**src/rtl/addr_serial_pkg.sv**
```systemverilog
// Shared definitions for the digit-serial adder.
//   state_t   : controller state encoding (IDLE, RUN, DONE)
//   mod3      : residue modulo 3 of a value of up to 64 bits
//   mod3_add  : (x + y) mod 3 for two residues
package addr_serial_pkg;

    typedef enum logic [1:0] {
        IDLE = 2'd0,
        RUN  = 2'd1,
        DONE = 2'd2
    } state_t;

    localparam int unsigned RES_MAX_W = 64;

    // MSB-first Horner evaluation: r = (2*r + bit) mod 3.
    function automatic logic [1:0] mod3(input logic [RES_MAX_W-1:0] v);
        logic [1:0] r;
        r = '0;
        for (int unsigned i = RES_MAX_W; i > 0; i--) begin
            r = 2'({r, v[i-1]} % 3'd3);
        end
        return r;
    endfunction

    function automatic logic [1:0] mod3_add(input logic [1:0] x, input logic [1:0] y);
        return 2'(({1'b0, x} + {1'b0, y}) % 3'd3);
    endfunction

endpackage

```
**src/rtl/addr_digit_slice.sv**
```systemverilog
// Combinational DIGIT-bit adder slice.
//   a, b : DIGIT-bit operand digits
//   cin  : carry in
//   s    : DIGIT-bit digit sum
//   cout : carry out
module addr_digit_slice #(
    parameter int DIGIT = 2
) (
    input  logic [DIGIT-1:0] a,
    input  logic [DIGIT-1:0] b,
    input  logic             cin,
    output logic [DIGIT-1:0] s,
    output logic             cout
);

    always_comb begin
        {cout, s} = {1'b0, a} + {1'b0, b} + {{DIGIT{1'b0}}, cin};
    end

endmodule

```
**src/rtl/addr_serial_ft.sv**
```systemverilog
// Digit-serial unsigned adder with optional mod-3 residue check.
// Adds DIGIT bits per clock; a result appears WIDTH/DIGIT cycles after accept.
// Optional feature macro: ADDR_RESIDUE_CHECK_EN (residue check driving err).
//   clk, rst            : clock, synchronous active-high reset
//   in_valid/in_ready   : operand handshake (a, b)
//   out_valid/out_ready : result handshake (sum, err)
//   sum                 : WIDTH+1 bit sum, MSB is carry-out
//   err                 : residue mismatch for the held result
module addr_serial_ft #(
    parameter int WIDTH = 8,
    parameter int DIGIT = 2
) (
    input  logic             clk,
    input  logic             rst,
    input  logic             in_valid,
    output logic             in_ready,
    input  logic [WIDTH-1:0] a,
    input  logic [WIDTH-1:0] b,
    output logic             out_valid,
    input  logic             out_ready,
    output logic [WIDTH:0]   sum,
    output logic             err
);
    import addr_serial_pkg::*;

    localparam int NDIG = (DIGIT >= 1) ? WIDTH / DIGIT : 1;
    localparam int CW   = $clog2(NDIG + 1);

    if (DIGIT < 1 || DIGIT > WIDTH) begin : g_bad_digit
        $error("addr_serial_ft: DIGIT must be within 1..WIDTH");
    end else if (WIDTH % DIGIT != 0) begin : g_bad_div
        $error("addr_serial_ft: WIDTH must be a multiple of DIGIT");
    end

    state_t           state_q, state_d;
    logic [WIDTH-1:0] a_q, a_d, b_q, b_d;
    logic [WIDTH:0]   sum_q, sum_d;
    logic             carry_q, carry_d;
    logic [CW-1:0]    cnt_q, cnt_d;
    logic [DIGIT-1:0] dig_s;
    logic             dig_cout;
    logic [WIDTH-1:0] sum_shift;

    addr_digit_slice #(.DIGIT(DIGIT)) u_slice (
        .a    (a_q[DIGIT-1:0]),
        .b    (b_q[DIGIT-1:0]),
        .cin  (carry_q),
        .s    (dig_s),
        .cout (dig_cout)
    );

    // New digit enters at the top; with a single digit it is the whole word.
    if (DIGIT == WIDTH) begin : g_one_digit
        assign sum_shift = dig_s;
    end else begin : g_multi_digit
        assign sum_shift = {dig_s, sum_q[WIDTH-1:DIGIT]};
    end

`ifdef ADDR_RESIDUE_CHECK_EN
    if (WIDTH + 1 > RES_MAX_W) begin : g_bad_res_width
        $error("addr_serial_ft: residue check supports WIDTH up to 63");
    end

    logic       err_q, err_d;
    logic [1:0] res_q, res_d;
`endif

    always_comb begin
        state_d = state_q;
        a_d     = a_q;
        b_d     = b_q;
        sum_d   = sum_q;
        carry_d = carry_q;
        cnt_d   = cnt_q;
`ifdef ADDR_RESIDUE_CHECK_EN
        err_d   = err_q;
        res_d   = res_q;
`endif
        case (state_q)
            IDLE: begin
                if (in_valid) begin
                    a_d     = a;
                    b_d     = b;
                    carry_d = 1'b0;
                    cnt_d   = '0;
                    state_d = RUN;
`ifdef ADDR_RESIDUE_CHECK_EN
                    err_d   = 1'b0;
                    res_d   = mod3_add(mod3(RES_MAX_W'(a)), mod3(RES_MAX_W'(b)));
`endif
                end
            end
            RUN: begin
                sum_d   = {dig_cout, sum_shift};
                carry_d = dig_cout;
                a_d     = a_q >> DIGIT;
                b_d     = b_q >> DIGIT;
                cnt_d   = cnt_q + 1'b1;
                if (cnt_q == CW'(NDIG - 1)) begin
                    state_d = DONE;
`ifdef ADDR_RESIDUE_CHECK_EN
                    err_d   = (mod3(RES_MAX_W'(sum_d)) != res_q);
`endif
                end
            end
            DONE: begin
                if (out_ready) begin
                    state_d = IDLE;
                end
            end
            default: state_d = IDLE;
        endcase
    end

    always_ff @(posedge clk) begin
        if (rst) begin
            state_q <= IDLE;
            a_q     <= '0;
            b_q     <= '0;
            sum_q   <= '0;
            carry_q <= 1'b0;
            cnt_q   <= '0;
`ifdef ADDR_RESIDUE_CHECK_EN
            err_q   <= 1'b0;
            res_q   <= '0;
`endif
        end else begin
            state_q <= state_d;
            a_q     <= a_d;
            b_q     <= b_d;
            sum_q   <= sum_d;
            carry_q <= carry_d;
            cnt_q   <= cnt_d;
`ifdef ADDR_RESIDUE_CHECK_EN
            err_q   <= err_d;
            res_q   <= res_d;
`endif
        end
    end

    assign in_ready  = (state_q == IDLE);
    assign out_valid = (state_q == DONE);
    assign sum       = sum_q;
`ifdef ADDR_RESIDUE_CHECK_EN
    assign err       = err_q;
`else
    assign err       = 1'b0;
`endif

endmodule

```
**config.mk**
```make
export PLATFORM = asap7
export DESIGN_NAME = addr_serial_ft
export DESIGN_NICKNAME = d
export VERILOG_FILES = /design/src/rtl/addr_serial_pkg.sv /design/src/rtl/addr_digit_slice.sv /design/src/rtl/addr_serial_ft.sv
export SDC_FILE = /design/constraint.sdc
export NUM_CORES = 1
export LEC_CHECK = 0
export ABC_CLOCK_PERIOD_IN_PS = 360
export BUFFER_PORTS_ARGS = -buffer_cell BUFx2_ASAP7_75t_R
export CAP_MARGIN = 10
export CORE_MARGIN = 1.2
export CORE_UTILIZATION = 25
export CORNER = BC
export DETAILED_ROUTE_END_ITERATION = 12
export GPL_TIMING_DRIVEN = 0
export PLACE_DENSITY = 0.46
export SLEW_MARGIN = 20
export SYNTH_ARGS = -nofsm -noshare
export SYNTH_HDL_FRONTEND = slang
export SYNTH_SLANG_ARGS = --single-unit
export TNS_END_PERCENT = 1
```
**constraint.sdc**
```tcl
# times in ps, capacitances in fF
create_clock -name clk -period 360 [get_ports clk]
set_input_delay 36 -clock clk [delete_from_list [all_inputs] [get_ports clk]]
set_output_delay 36 -clock clk [all_outputs]
set_load 1 [all_outputs]
```
==> Word-level counts from Yosys, hierarchy flattened <==
Index checks and enable logic that the tools add are counted.
{ "word_totals": {"input_bits": 20, "romBits": 0, "latchBits": 0, "register_bits": 31, "word_cells": 31, "output_inout_bits": 12, "memories": 0, "mem_bits_rw": 0} }
{ "classes": {"n_mux": 12, "reduce_logical": 4, "order_cmp": 0, "multipliers": 0, "addsub": 3, "n_shift": 0, "n_div": 0, "n_bitwise": 0, "n_eq_ne": 6} }
{ "op_table": {"columns": ["operator", "count"], "rows": [
  ["$pmux W8 S2", 2],
  ["$mux W8", 2],
  ["$mux W2", 3],
  ["$pmux W2 S3", 1],
  ["$pmux W3 S2", 1],
  ["$ne A2 B2 Y1 const B", 2],
  ["$add A2 B2 Y3", 1],
  ["$add A3 B1 Y3", 1],
  ["$add A3 B1 Y3 const B", 1],
  ["$eq A3 B2 Y1 const B", 1],
  ["$mux W3", 1],
  ["$reduce_and A3 Y1", 1],
  ["$eq A2 B1 Y1 const B", 1],
  ["$eq A2 B2 Y1 const B", 1],
  ["$logic_not A2 Y1", 1],
  ["$ne A2 B1 Y1 const B", 1],
  ["$pmux W1 S2", 1],
  ["$reduce_and A2 Y1", 1],
  ["$reduce_bool A2 Y1", 1],
  ["$mux W1", 1]
]} }

==> Logic depth before layout (Yosys ltp) <==
Gate-level depths: netlist of the first run.
{ "depth": {"ltp_word": 3, "ltp_mapped": 7, "ltp_nobuf": 7} }

==> Hierarchy <==
From an unflattened synthesis of the first run, not the netlist that was laid out.
{ "unflattened": {"hier_cells": 158, "area_unflattened_um2": 21.797} }
{ "modules_own_cells": {"columns": ["module", "cells_per_inst", "area_per_inst_um2", "n_inst", "seq_area_each_um2"], "rows": [
  ["addr_serial_ft", 152, 21.097, 1, 9.040],
  ["addr_digit_slice", 6, 0.700, 1, 0.000]
]} }

==> Least setup slack after synthesis of the first run <==
No wires, ideal clock.
{ "synth_timing": {"path_type": "register to register", "start": "reg b_q[0]", "end": "reg sum_q[7], in the netlist sum[7]", "required_ps": 344.8, "synth_period_minus_slack_ps": 148.2, "path_slack_ps": 211.8, "path_buffers": 0, "stages_incl_launch_ff": 7, "setup_ps": 15.2, "arrival_ps": 133.0, "path_cell_list": "DFFHQNx1 > INVx1 > FAx1 > INVx1 > FAx1 > INVx1 > OA211x2"} }
{ "synth_between": {"elab_chain_len": 2} }
{ "synth_rtl": {"columns": ["item", "line", "source"], "rows": [
  ["start, declared", "addr_serial_ft.sv:36", "logic [WIDTH-1:0] a_q, a_d, b_q, b_d;"],
  ["start signal, assigned", "addr_serial_ft.sv:119", "b_q <= '0;"],
  ["start signal, assigned", "addr_serial_ft.sv:130", "b_q <= b_d;"],
  ["$add A2 B2 Y3", "addr_digit_slice.sv:17", "{cout, s} = {1'b0, a} + {1'b0, b} + {{DIGIT{1'b0}}, cin};"],
  ["$add A3 B1 Y3", "addr_digit_slice.sv:17", null],
  ["end signal, assigned", "addr_serial_ft.sv:131", "sum_q <= sum_d;"],
  ["end, declared", "addr_serial_ft.sv:37", "logic [WIDTH:0] sum_q, sum_d;"]
]} }
No other way between the ends.
A chain may end at the register's enable or synchronous reset.

==> Worst setup path in the final report of the first run <==
{ "layout_timing": {"start": "reg state_q[1]", "end": "out out_valid"} }
{ "layout_between": {"elab_chain_len": 1} }
{ "layout_rtl": {"columns": ["item", "line", "source"], "rows": [
  ["start, declared", "addr_serial_ft.sv:35", "state_t state_q, state_d;"],
  ["start signal, assigned", "addr_serial_ft.sv:128", "state_q <= state_d;"],
  ["$eq A2 B2 Y1", "addr_serial_ft.sv:142", "assign out_valid = (state_q == DONE);"],
  ["end, declared", "addr_serial_ft.sv:19", "output logic out_valid,"]
]} }
No other way between the ends.

==> results.toml, run 1 <==
[status]
run_status = "complete, no violations"

[final_layout]
drive_above_1_share_pct = 44.3
antenna_cells = 0
finalInstanceArea_um2 = 26.7
nets = 213
area_growth_pct = 23.9

[hold_path]
hp-start = "rst"
hold_depth = 2
min_path_type = "in2reg"
whs_endpoint = "a_q[2]"

[clock_network]
htree_levels = 2
hold_buffers = 0
ctsResizeCount = 0
cts.path.max_buffers = 2
clk_latency_ps = 38
root_buffer = "BUFx2"
path_clk_slew_ps = 24
cts_setup_buffers = 0
cts_inserted_buffers = 5
clock-sinks = 31
cts_tree = "built"

[setup_path]
path_class = "reg2out"
worst_ep_required_time_ps = 324
critPathLaunchType = "flop"
worstReg2RegEnd = "b_q[1]"
crit_family = "flip-flops"
r2r_setup_slack_ps = 208
worstPathMaxFanout = 9
cp_slowest_cell = "DFFHQNx1"
crit_buf_inv = 3
r2r-start = "state_q[0]"
crit_path_end_kind = "output pin"
r2r_cells = 5
slowest_delay_ps = 42
cp.arrival_ps = 139
worstPathCellList = "BUFx6f, INVx1, AND2x2, BUFx2"

[grt]
use_m4_pct = 2.12
grt_max_degree = 11
grt_pass1_vias = 1475
grt.busiest_layer = "M2"
track_usage_pct = 3.89
use_m2_pct = 8.59
grt_pass1_wl_um = 666
use_m3_pct = 6.92
overflow = 0

[drt]
drt-m2-wl_um = 187
via_per_inst = 5.58
drt-wirelength-per-cell_um = 1.62
drtAntennaViolNets = 0
wl_m4_um = 30
dr_wl_m3_um = 181
drt-pass1-iter-count = 2
drtIter0Drc = 37
drc = 0
drt_wl_total_um = 417
vias = 1440

[placed_design]
placed_area_um2 = 25.6
place_congestion = 0.505
port_buffers = 29
hpwl_um = 310

[logic_synthesis]
synth_xor_area_share_pct = 0
synthAdderAreaFrac_pct = 1.90
ys_types = 26
synth_comb_area_leader = "compound AO/OA/AOI/OAI gates"
synth_area_um2 = 21.5
synth_compound_area_share_pct = 32.4
ys_ff_latch = 31
yosysSeqAreaShare_pct = 42.0
yosys.area_share.simple_pct = 12.8
syn_avg_cell_area_um2 = 0.139
yosysWarnings = 1
synth_nets = 177
synthCells = 155

[power_and_ir_drop]
total_power_mw = 0.337
power_density_nw_per_um2 = 12600
power.leakage_nw = 14.8
ir_drop_v = 0.00282

[timing]
grt_setup_unrepaired = "false"
fin_worst_skew_ps = 3.42
hold_viol_final = 0
drv_slew = 0
worst_slew_margin_rel_pct = 83.1
finalSetupTns_ps = 0
timing.final.crit_period_ps = 175
setup_viol = 0
fin_crit_sh_pct = 48.5
holdWs_ps = 8.20
clock.fmax_mhz = 5720
worst_pin_slew_ps = 54.2

[die]
coreArea_um2 = 82.3
ioPinCount = 32
die_w_um = 11.7
dieArea_um2 = 136
rows = 33
die_y_um = 11.7
initial_core_util_pct = 26.2

[flow_run]
drv_cap = 0
-- final cells by class --
class / count / area (µm²)
buffer: 12 / 1.18
multi-input combinational: 86 / 10.1
clock buffer: 8 / 1.11
fill: 410 / 55.6
tap: 66 / 1.92
timing repair buffer: 29 / 2.11
tie: 1 / 0.0437
inverter: 25 / 1.14
sequential: 31 / 9.04
-- flip-flops by register name, indices dropped and copies added, names as in the netlist --
register and flops:
state_q 2, carry_q 1, b_q 8, a_q 8
cnt_q 3, sum 9
-- synthesized netlist by cell type --
cell type	number	area [µm²]
NAND3x1	1	0.160
BUFx6f	3	0.437
TIELOx1	1	0.0437
AND2x2	7	0.612
NAND2x1	13	1.14
OA211x2	11	1.28
AOI211x1	1	0.175
DFFHQNx1	31	9.04
BUFx2	5	0.365
BUFx3	3	0.262
AO32x1	5	0.583
OR4x1	1	0.102
NAND2x2	1	0.146
INVx4	1	0.0875
AND3x1	2	0.175
NOR3x1	1	0.160
NOR2x1	1	0.0875
AOI21x1	1	0.117
OAI21x1	3	0.350
BUFx4f	1	0.117
OA21x2	14	1.43
FAx1	2	0.408
AO21x1	9	0.787
AOI221x1	11	2.25
OR2x2	2	0.175
INVx1	24	1.05
-- where the power goes --
part           total [mW]  leakage, nW  switching [mW]  internal [mW]
Clock               0.126        0.946          0.0480         0.0776
Combinational      0.0631         8.82          0.0311         0.0321
Sequential          0.148         5.02         0.00595          0.142
Total               0.337         14.8          0.0850          0.252
-- cell usage in the layout (no fill, tap or decap), drive strengths merged --
cell type,Yosys,final
OR2,2,2
AND3,2,2
OA21,14,14
DFFHQN,31,31
NOR2,1,1
FA,2,2
AND2,7,7
INV,25,25
AO32,5,5
OA211,11,11
BUF,12,49
OR4,1,1
AO21,9,9
OAI21,3,3
NAND2,14,14
AOI21,1,1
AOI211,1,1
TIELO,1,1
NOR3,1,1
NAND3,1,1
AOI221,11,11
-- worst max path at each step --
stage               slack, ps  startpoint  depth (start not counted)         to
floorplan                 212      b_q[0]                          6     sum[7]
global placement          206  state_q[0]                          4     b_q[6]
detailed placement        206      b_q[0]                          7    carry_q
CTS                       185  state_q[1]                          4  out_valid
global route              179  state_q[1]                          4  out_valid
finish                    185  state_q[1]                          4  out_valid
-- through the flow --
stage	utilization (%)	worst slack [ps]	instances
floorplan	-	212	155
global placement	31.1	206	250
detailed placement	31.1	206	250
CTS	32.4	185	258
global route	32.4	179	258
finish	32.4	185	258
-- routing by layer --
layer | part of all wire, % | vias up
M7 | 0 | -
M6 | 0 | 0
M5 | 4.1 | 0
M4 | 7.2 | 19
M3 | 43 | 53
M2 | 45 | 770
M1 | - | 598
-- cell families (layout without fill, tap and decap cells) --
| family | count (synthesis) | count (layout) |
|---|---|---|
| adders and majority gates | 2 | 2 |
| buffers and inverters | 37 | 74 |
| other | 1 | 1 |
| DFF | 31 | 31 |
| AOI/OAI and AO/OA | 55 | 55 |
| and+or+nand+nor | 29 | 29 |
Power figures use the tool's default switching activity.
==> run 2, diff against run 1 <==
ABC_CLOCK_PERIOD_IN_PS = 160   (was 360)
PLACE_DENSITY = 0.48   (was 0.46)
clock period = 160 ps   (was 360 ps; I/O delays follow)
==> run 2 against run 1 <==
Net effect: clock skew is 1.1 ps lower; sequential share of layout area decreased by 0.64 points; clock power is 44% higher; non-clock buffer count rose by 13; critical path type unchanged; largest cell class unchanged.
==> results.toml, run 2 (synthesis results as in run 1) <==
[status]
run_status = "complete, no violations"

[setup_path]
critPathLaunchType = "flop"
slowest_delay_ps = 41
path_class = "reg2out"
worstReg2RegEnd = "a_q[2]"
worstPathMaxFanout = 9
worstPathCellList = "BUFx6f, INVx1, AND2x2, BUFx2"
cp_slowest_cell = "DFFHQNx1"
r2r_setup_slack_ps = 8
r2r_cells = 6
cp.arrival_ps = 136
r2r-start = "state_q[0]"
crit_path_end_kind = "output pin"
worst_ep_required_time_ps = 144

[drt]
drtAntennaViolNets = 0
vias = 1489
drc = 0
drt-wirelength-per-cell_um = 1.53
dr_wl_m3_um = 178
wl_m4_um = 24
drt-pass1-iter-count = 2
drtIter0Drc = 54
via_per_inst = 5.49
drt-m2-wl_um = 186
drt_wl_total_um = 415

[hold_path]
whs_endpoint = "a_q[4]"
hold_depth = 3
min_path_type = "in2reg"
hp-start = "rst"

[clock_network]
ctsResizeCount = 0
cts_tree = "built"
cts_setup_buffers = 0
cts_inserted_buffers = 5
htree_levels = 2
clock-sinks = 31
path_clk_slew_ps = 22
root_buffer = "BUFx2"
cts.path.max_buffers = 2
clk_latency_ps = 36

[power_and_ir_drop]
power_density_nw_per_um2 = 24500
intPower_mw = 0.478
p_seq_share_pct = 50.1
clockPowerShare_pct = 27.4
power.leakage_nw = 14.8
pwr-share-comb_pct = 22.5
p_sw_share_pct = 28.2
ir_drop_v = 0.00524
power.switching_mw = 0.187

[placed_design]
port_buffers = 29
dpl_worst_slack_ps = 6.49
place_congestion = 0.506
hpwl_um = 308

[grt]
overflow = 0
grt_pass1_vias = 1519
track_usage_pct = 3.96
grt_max_degree = 11
grt_pass1_wl_um = 686

[die]
initial_core_util_pct = 26.2
die_w_um = 11.7
dieArea_um2 = 136
coreArea_um2 = 82.3
die_y_um = 11.7
ioPinCount = 32
rows = 33

[flow_run]
drv_cap = 0

[timing]
finalSetupTns_ps = 0
grt_setup_unrepaired = "false"
drv_slew = 0
setup_viol = 0
hold_viol_final = 0
worst_slew_margin_rel_pct = 83.5
final.setup.worst_slack_ps = 7.68
timing.final.crit_period_ps = 152
fin_crit_sh_pct = 95.2
clock.fmax_mhz = 6570
fin_worst_skew_ps = 2.35
worst_pin_slew_ps = 52.9

[final_layout]
largest_reg_flops = 9
multi_input_area_um2 = 10.1
antenna_cells = 0
area_growth_pct = 26.3
seq_area_um2 = 9.04
mostFrequentLayoutCell = "BUFx2"
fill_cells = 419
layout_common_cells = "BUFx2 (53), DFFHQNx1 (31), INVx1 (24)"
drive_above_1_share_pct = 47.8
nets = 226
[run 2: cell count changes in the layout (fill, tap and decap cells not counted), sizes merged]
cell | previous run | this run
BUF | 49 | 62
[run 2: worst max-delay path by stage]
stage | startpoint | to | slack, ps
2_1_floorplan | b_q[0] | sum[7] | 12
3_3_place_gp | b_q[0] | sum[7] | 6
3_5_place_dp | b_q[0] | sum[7] | 6
4_1_cts | state_q[1] | out_valid | 7
5_1_grt | state_q[1] | out_valid | 1
6_report | state_q[1] | out_valid | 8
[run 2: repair_timing]
action | 4_1_cts | 5_1_grt
setup endpoints to repair | 0 | 0
hold buffers | 13 | 0
endpoints found under the hold margin | 12 | 0
[run 2: final cells by class]
class | instances | share of cell area, %
Multi-Input combinational cell | 86 | 37.3
Inverter | 25 | 4.18
Tap cell | 66 | 7.08
Tie cell | 1 | 0.161
Buffer | 12 | 4.34
Clock buffer | 8 | 2.47
Sequential cell | 31 | 33.2
Timing Repair Buffer | 42 | 11.3
[run 2: worst max-delay path, delay by kind of cell (launching register included)]
family / cells / cell delay [ps]
DFF: 1 / 41
and+or+nand+nor: 1 / 16
buffers and inverters: 3 / 40
[run 2: power groups by stage]
| stage | clock (mW) | sequential, mW | combinational, mW |
|---|---|---|---|
| floorplan | 0 | 0.343 | 0.112 |
| detailed placement | 0 | 0.345 | 0.144 |
| finish | 0.182 | 0.333 | 0.149 |
| global placement | 0 | 0.345 | 0.143 |
| CTS | 0.185 | 0.334 | 0.151 |
| global route | 0.194 | 0.335 | 0.159 |
[run 2: routing by layer]
metal,GRT usage [%],vias up,share of wire (%)
M1,-,624,-
M2,8.98,784,45
M3,6.96,57,43
M4,1.38,24,5.8
M5,2.19,0,6.0
M6,0,0,0
M7,0,-,0
[run 2: per-stage QoR]
| stage | instances | total power [mW] | cell area, µm² | hold slack, ps | util [%] |
|---|---|---|---|---|---|
| after CTS | 271 | 0.670 | 27.2 | 1.25 | 33.0 |
| after global routing | 271 | 0.688 | 27.2 | 1.58 | 33.0 |
| after global placement | 250 | 0.488 | 25.6 | 30.9 | 31.1 |
| after detailed placement | 250 | 0.488 | 25.6 | 31.5 | 31.1 |
| final | 271 | 0.665 | 27.2 | 1.93 | 33.0 |
| after floorplan | 155 | 0.455 | 21.5 | 21.3 | - |
==> run 3, diff against run 2 <==
ABC_AREA = 1   (was unset)
CORE_UTILIZATION = 45   (was 25)
HOLD_SLACK_MARGIN = 6.0   (was unset)
PLACE_DENSITY = 0.72   (was 0.48)
==> run 3 against run 2 <==
Net effect: combinational power rose by 21%; critical path depth grew 2; fmax decreased by 0.28%; wire length grew 0.96%; clock-buffer cell count did not move; register-to-register slack hardly changed; core utilization rose by 27 points; final area grew 5.5%; hold slack better by 10 ps; critical path type is now reg2reg; largest power group unchanged.
==> results.toml, run 3 <==
[drt]
drt_wl_total_um = 419
drt-pass1-iter-count = 4
drt-wirelength-per-cell_um = 1.48
drtIter0Drc = 18
drc = 0
dr_wl_m3_um = 217
wl_m4_um = 31
drtAntennaViolNets = 0
vias = 1585
drt-m2-wl_um = 157
via_per_inst = 5.60

[logic_synthesis]
synth_comb_area_leader = "compound AO/OA/AOI/OAI gates"
synth_area_um2 = 22.6
synth_xor_area_share_pct = 0
yosysTopAreaCellShare_pct = 40.0
synth_top_cell_by_area = "DFFHQNx1"
ys_types = 24
yosysSeqAreaShare_pct = 40.0
synth_async_sr_flop_share_pct = 0
synthTopCellsByCount = "DFFHQNx1 (31), OA21x2 (26), INVx1 (23)"
synth_compound_area_share_pct = 30.8
synthTopCellsByArea = "DFFHQNx1 (40%), OA21x2 (12%), AOI21x1 (9.3%), NAND2x1 (6.6%), AO21x1 (6.2%)"
synthAdderAreaFrac_pct = 1.81
ys.flop_type = "DFFHQNx1"
ys_ff_latch = 31
synth_most_common_cell = "DFFHQNx1"
yosys.area_share.simple_pct = 14.0
synth_nets = 193
yosysWarnings = 1
syn_avg_cell_area_um2 = 0.132
synthCells = 171

[clock_network]
path_clk_slew_ps = 21
cts_inserted_buffers = 5
clock-sinks = 31
clk_latency_ps = 36
root_buffer = "BUFx2"
ctsResizeCount = 0
cts.path.max_buffers = 2
htree_levels = 2
cts_tree = "built"

[timing]
finalSetupTns_ps = 0
fin_crit_sh_pct = 95.5
fin_worst_skew_ps = 2.32
hold_viol_final = 0
drv_slew = 0
worst_pin_slew_ps = 46.5
setup_viol = 0
timing.final.crit_period_ps = 153
grt_setup_unrepaired = "false"
worst_slew_margin_rel_pct = 85.5
clock.fmax_mhz = 6550

[flow_run]
drv_cap = 0

[hold_path]
min_path_type = "in2reg"

[power_and_ir_drop]
ir_drop_v = 0.00445
power_density_nw_per_um2 = 24100
power.leakage_nw = 16.8

[placed_design]
placed_cells_incl_taps = 251
port_buffers = 30
place_congestion = 0.497
hpwl_um = 309

[final_layout]
utilization_pct = 60.5
mostFrequentLayoutCell = "BUFx2"
fill_cells = 255
antenna_cells = 0
area_growth_pct = 26.9
stdcell_count = 283
nets = 254
layout_common_cells = "BUFx2 (63), DFFHQNx1 (31), OA21x2 (26)"
drive_above_1_share_pct = 45.9
largest_reg_flops = 9

[grt]
track_usage_pct = 6.10
grt_pass1_wl_um = 693
overflow = 0
grt_max_degree = 11
grt_pass1_vias = 1597

[setup_path]
r2r_setup_slack_ps = 7
worstPathMaxFanout = 10
path_class = "reg2reg"
crit_path_end_kind = "flop"
cp.arrival_ps = 182
worst_ep_required_time_ps = 190
critPathLaunchType = "flop"

[status]
run_status = "complete, no violations"

[die]
dieArea_um2 = 90.0
initial_core_util_pct = 47.7
rows = 25
die_y_um = 9.49
die_w_um = 9.49
ioPinCount = 32
coreArea_um2 = 47.4
## run 3: cell count changes in the layout (fill, tap and decap cells not counted), sizes merged, moves of 7 or more
cell	before	now
AOI21	1	18
BUF	62	74
OA21	14	26
AOI221	11	0
OA211	11	1
NOR2	1	9
AO21	9	16
## run 3: worst paths after layout
kind	startpoint	to	cells past startpoint
min reg2reg	cnt_q[2]	cnt_q[2]	2
min	rst	a_q[4]	4
max reg2reg	state_q[0]	sum[3]	6
max	state_q[0]	sum[3]	6
## run 3: layout make-up
class	instances	area (µm²)	area share (%)
tie cells	1	0.0437	0.153
multi-input cells	101	10.5	36.8
repair buffers	54	3.95	13.8
inverters	26	1.20	4.17
clock buffers	8	0.671	2.34
flip-flops and latches	31	9.04	31.5
well taps	50	1.46	5.08
plain buffers	12	1.78	6.20
## run 3: worst max-delay path, stage by stage, from the launching register on
cell,delay [ps]
DFFHQNx1,50
INVx3,14
NAND2x2,14
BUFx12f,17
BUFx12f,15
OA21x2,16
OA21x2,15
## run 3: repair_timing
action / CTS / global route
hold buffers: 22 / 0
setup endpoints to repair: 0 / 10
setup buffers: 0 / 2
hold endpoints to repair: 17 / 0
## run 3: where the power goes
group | leakage, nW | internal [mW] | switching, mW
combinational | 11.4 | 0.0926 | 0.0880
sequential | 5.02 | 0.319 | 0.0120
clock | 0.435 | 0.0798 | 0.0997
total | 16.8 | 0.492 | 0.200
## run 3: kinds of logic after synthesis
| family | after synthesis |
|---|---|
| fa+ha+maj | 2 |
| compound gates | 66 |
| other cells | 1 |
| simple gates | 33 |
| flops | 31 |
| buf+inv | 38 |
## run 3: per-stage QoR
step,hold slack [ps],total power [mW],worst slack [ps],instance area (µm²)
floorplan,16.9,0.476,11.8,22.6
global placement,30.1,0.507,4.56,26.2
detailed placement,30.2,0.510,1.94,26.2
CTS,10.3,0.692,3.54,28.5
global route,10.5,0.713,1.38,28.7
finish,11.9,0.691,7.25,28.7
## run 3: metal layers
layer	vias up	GRT usage (%)	part of all wire [%]
M7	-	0	0
M6	0	0	0
M5	0	1.61	2.9
M4	18	3.01	7.4
M3	69	13.4	52
M2	833	11.3	37
M1	665	-	-
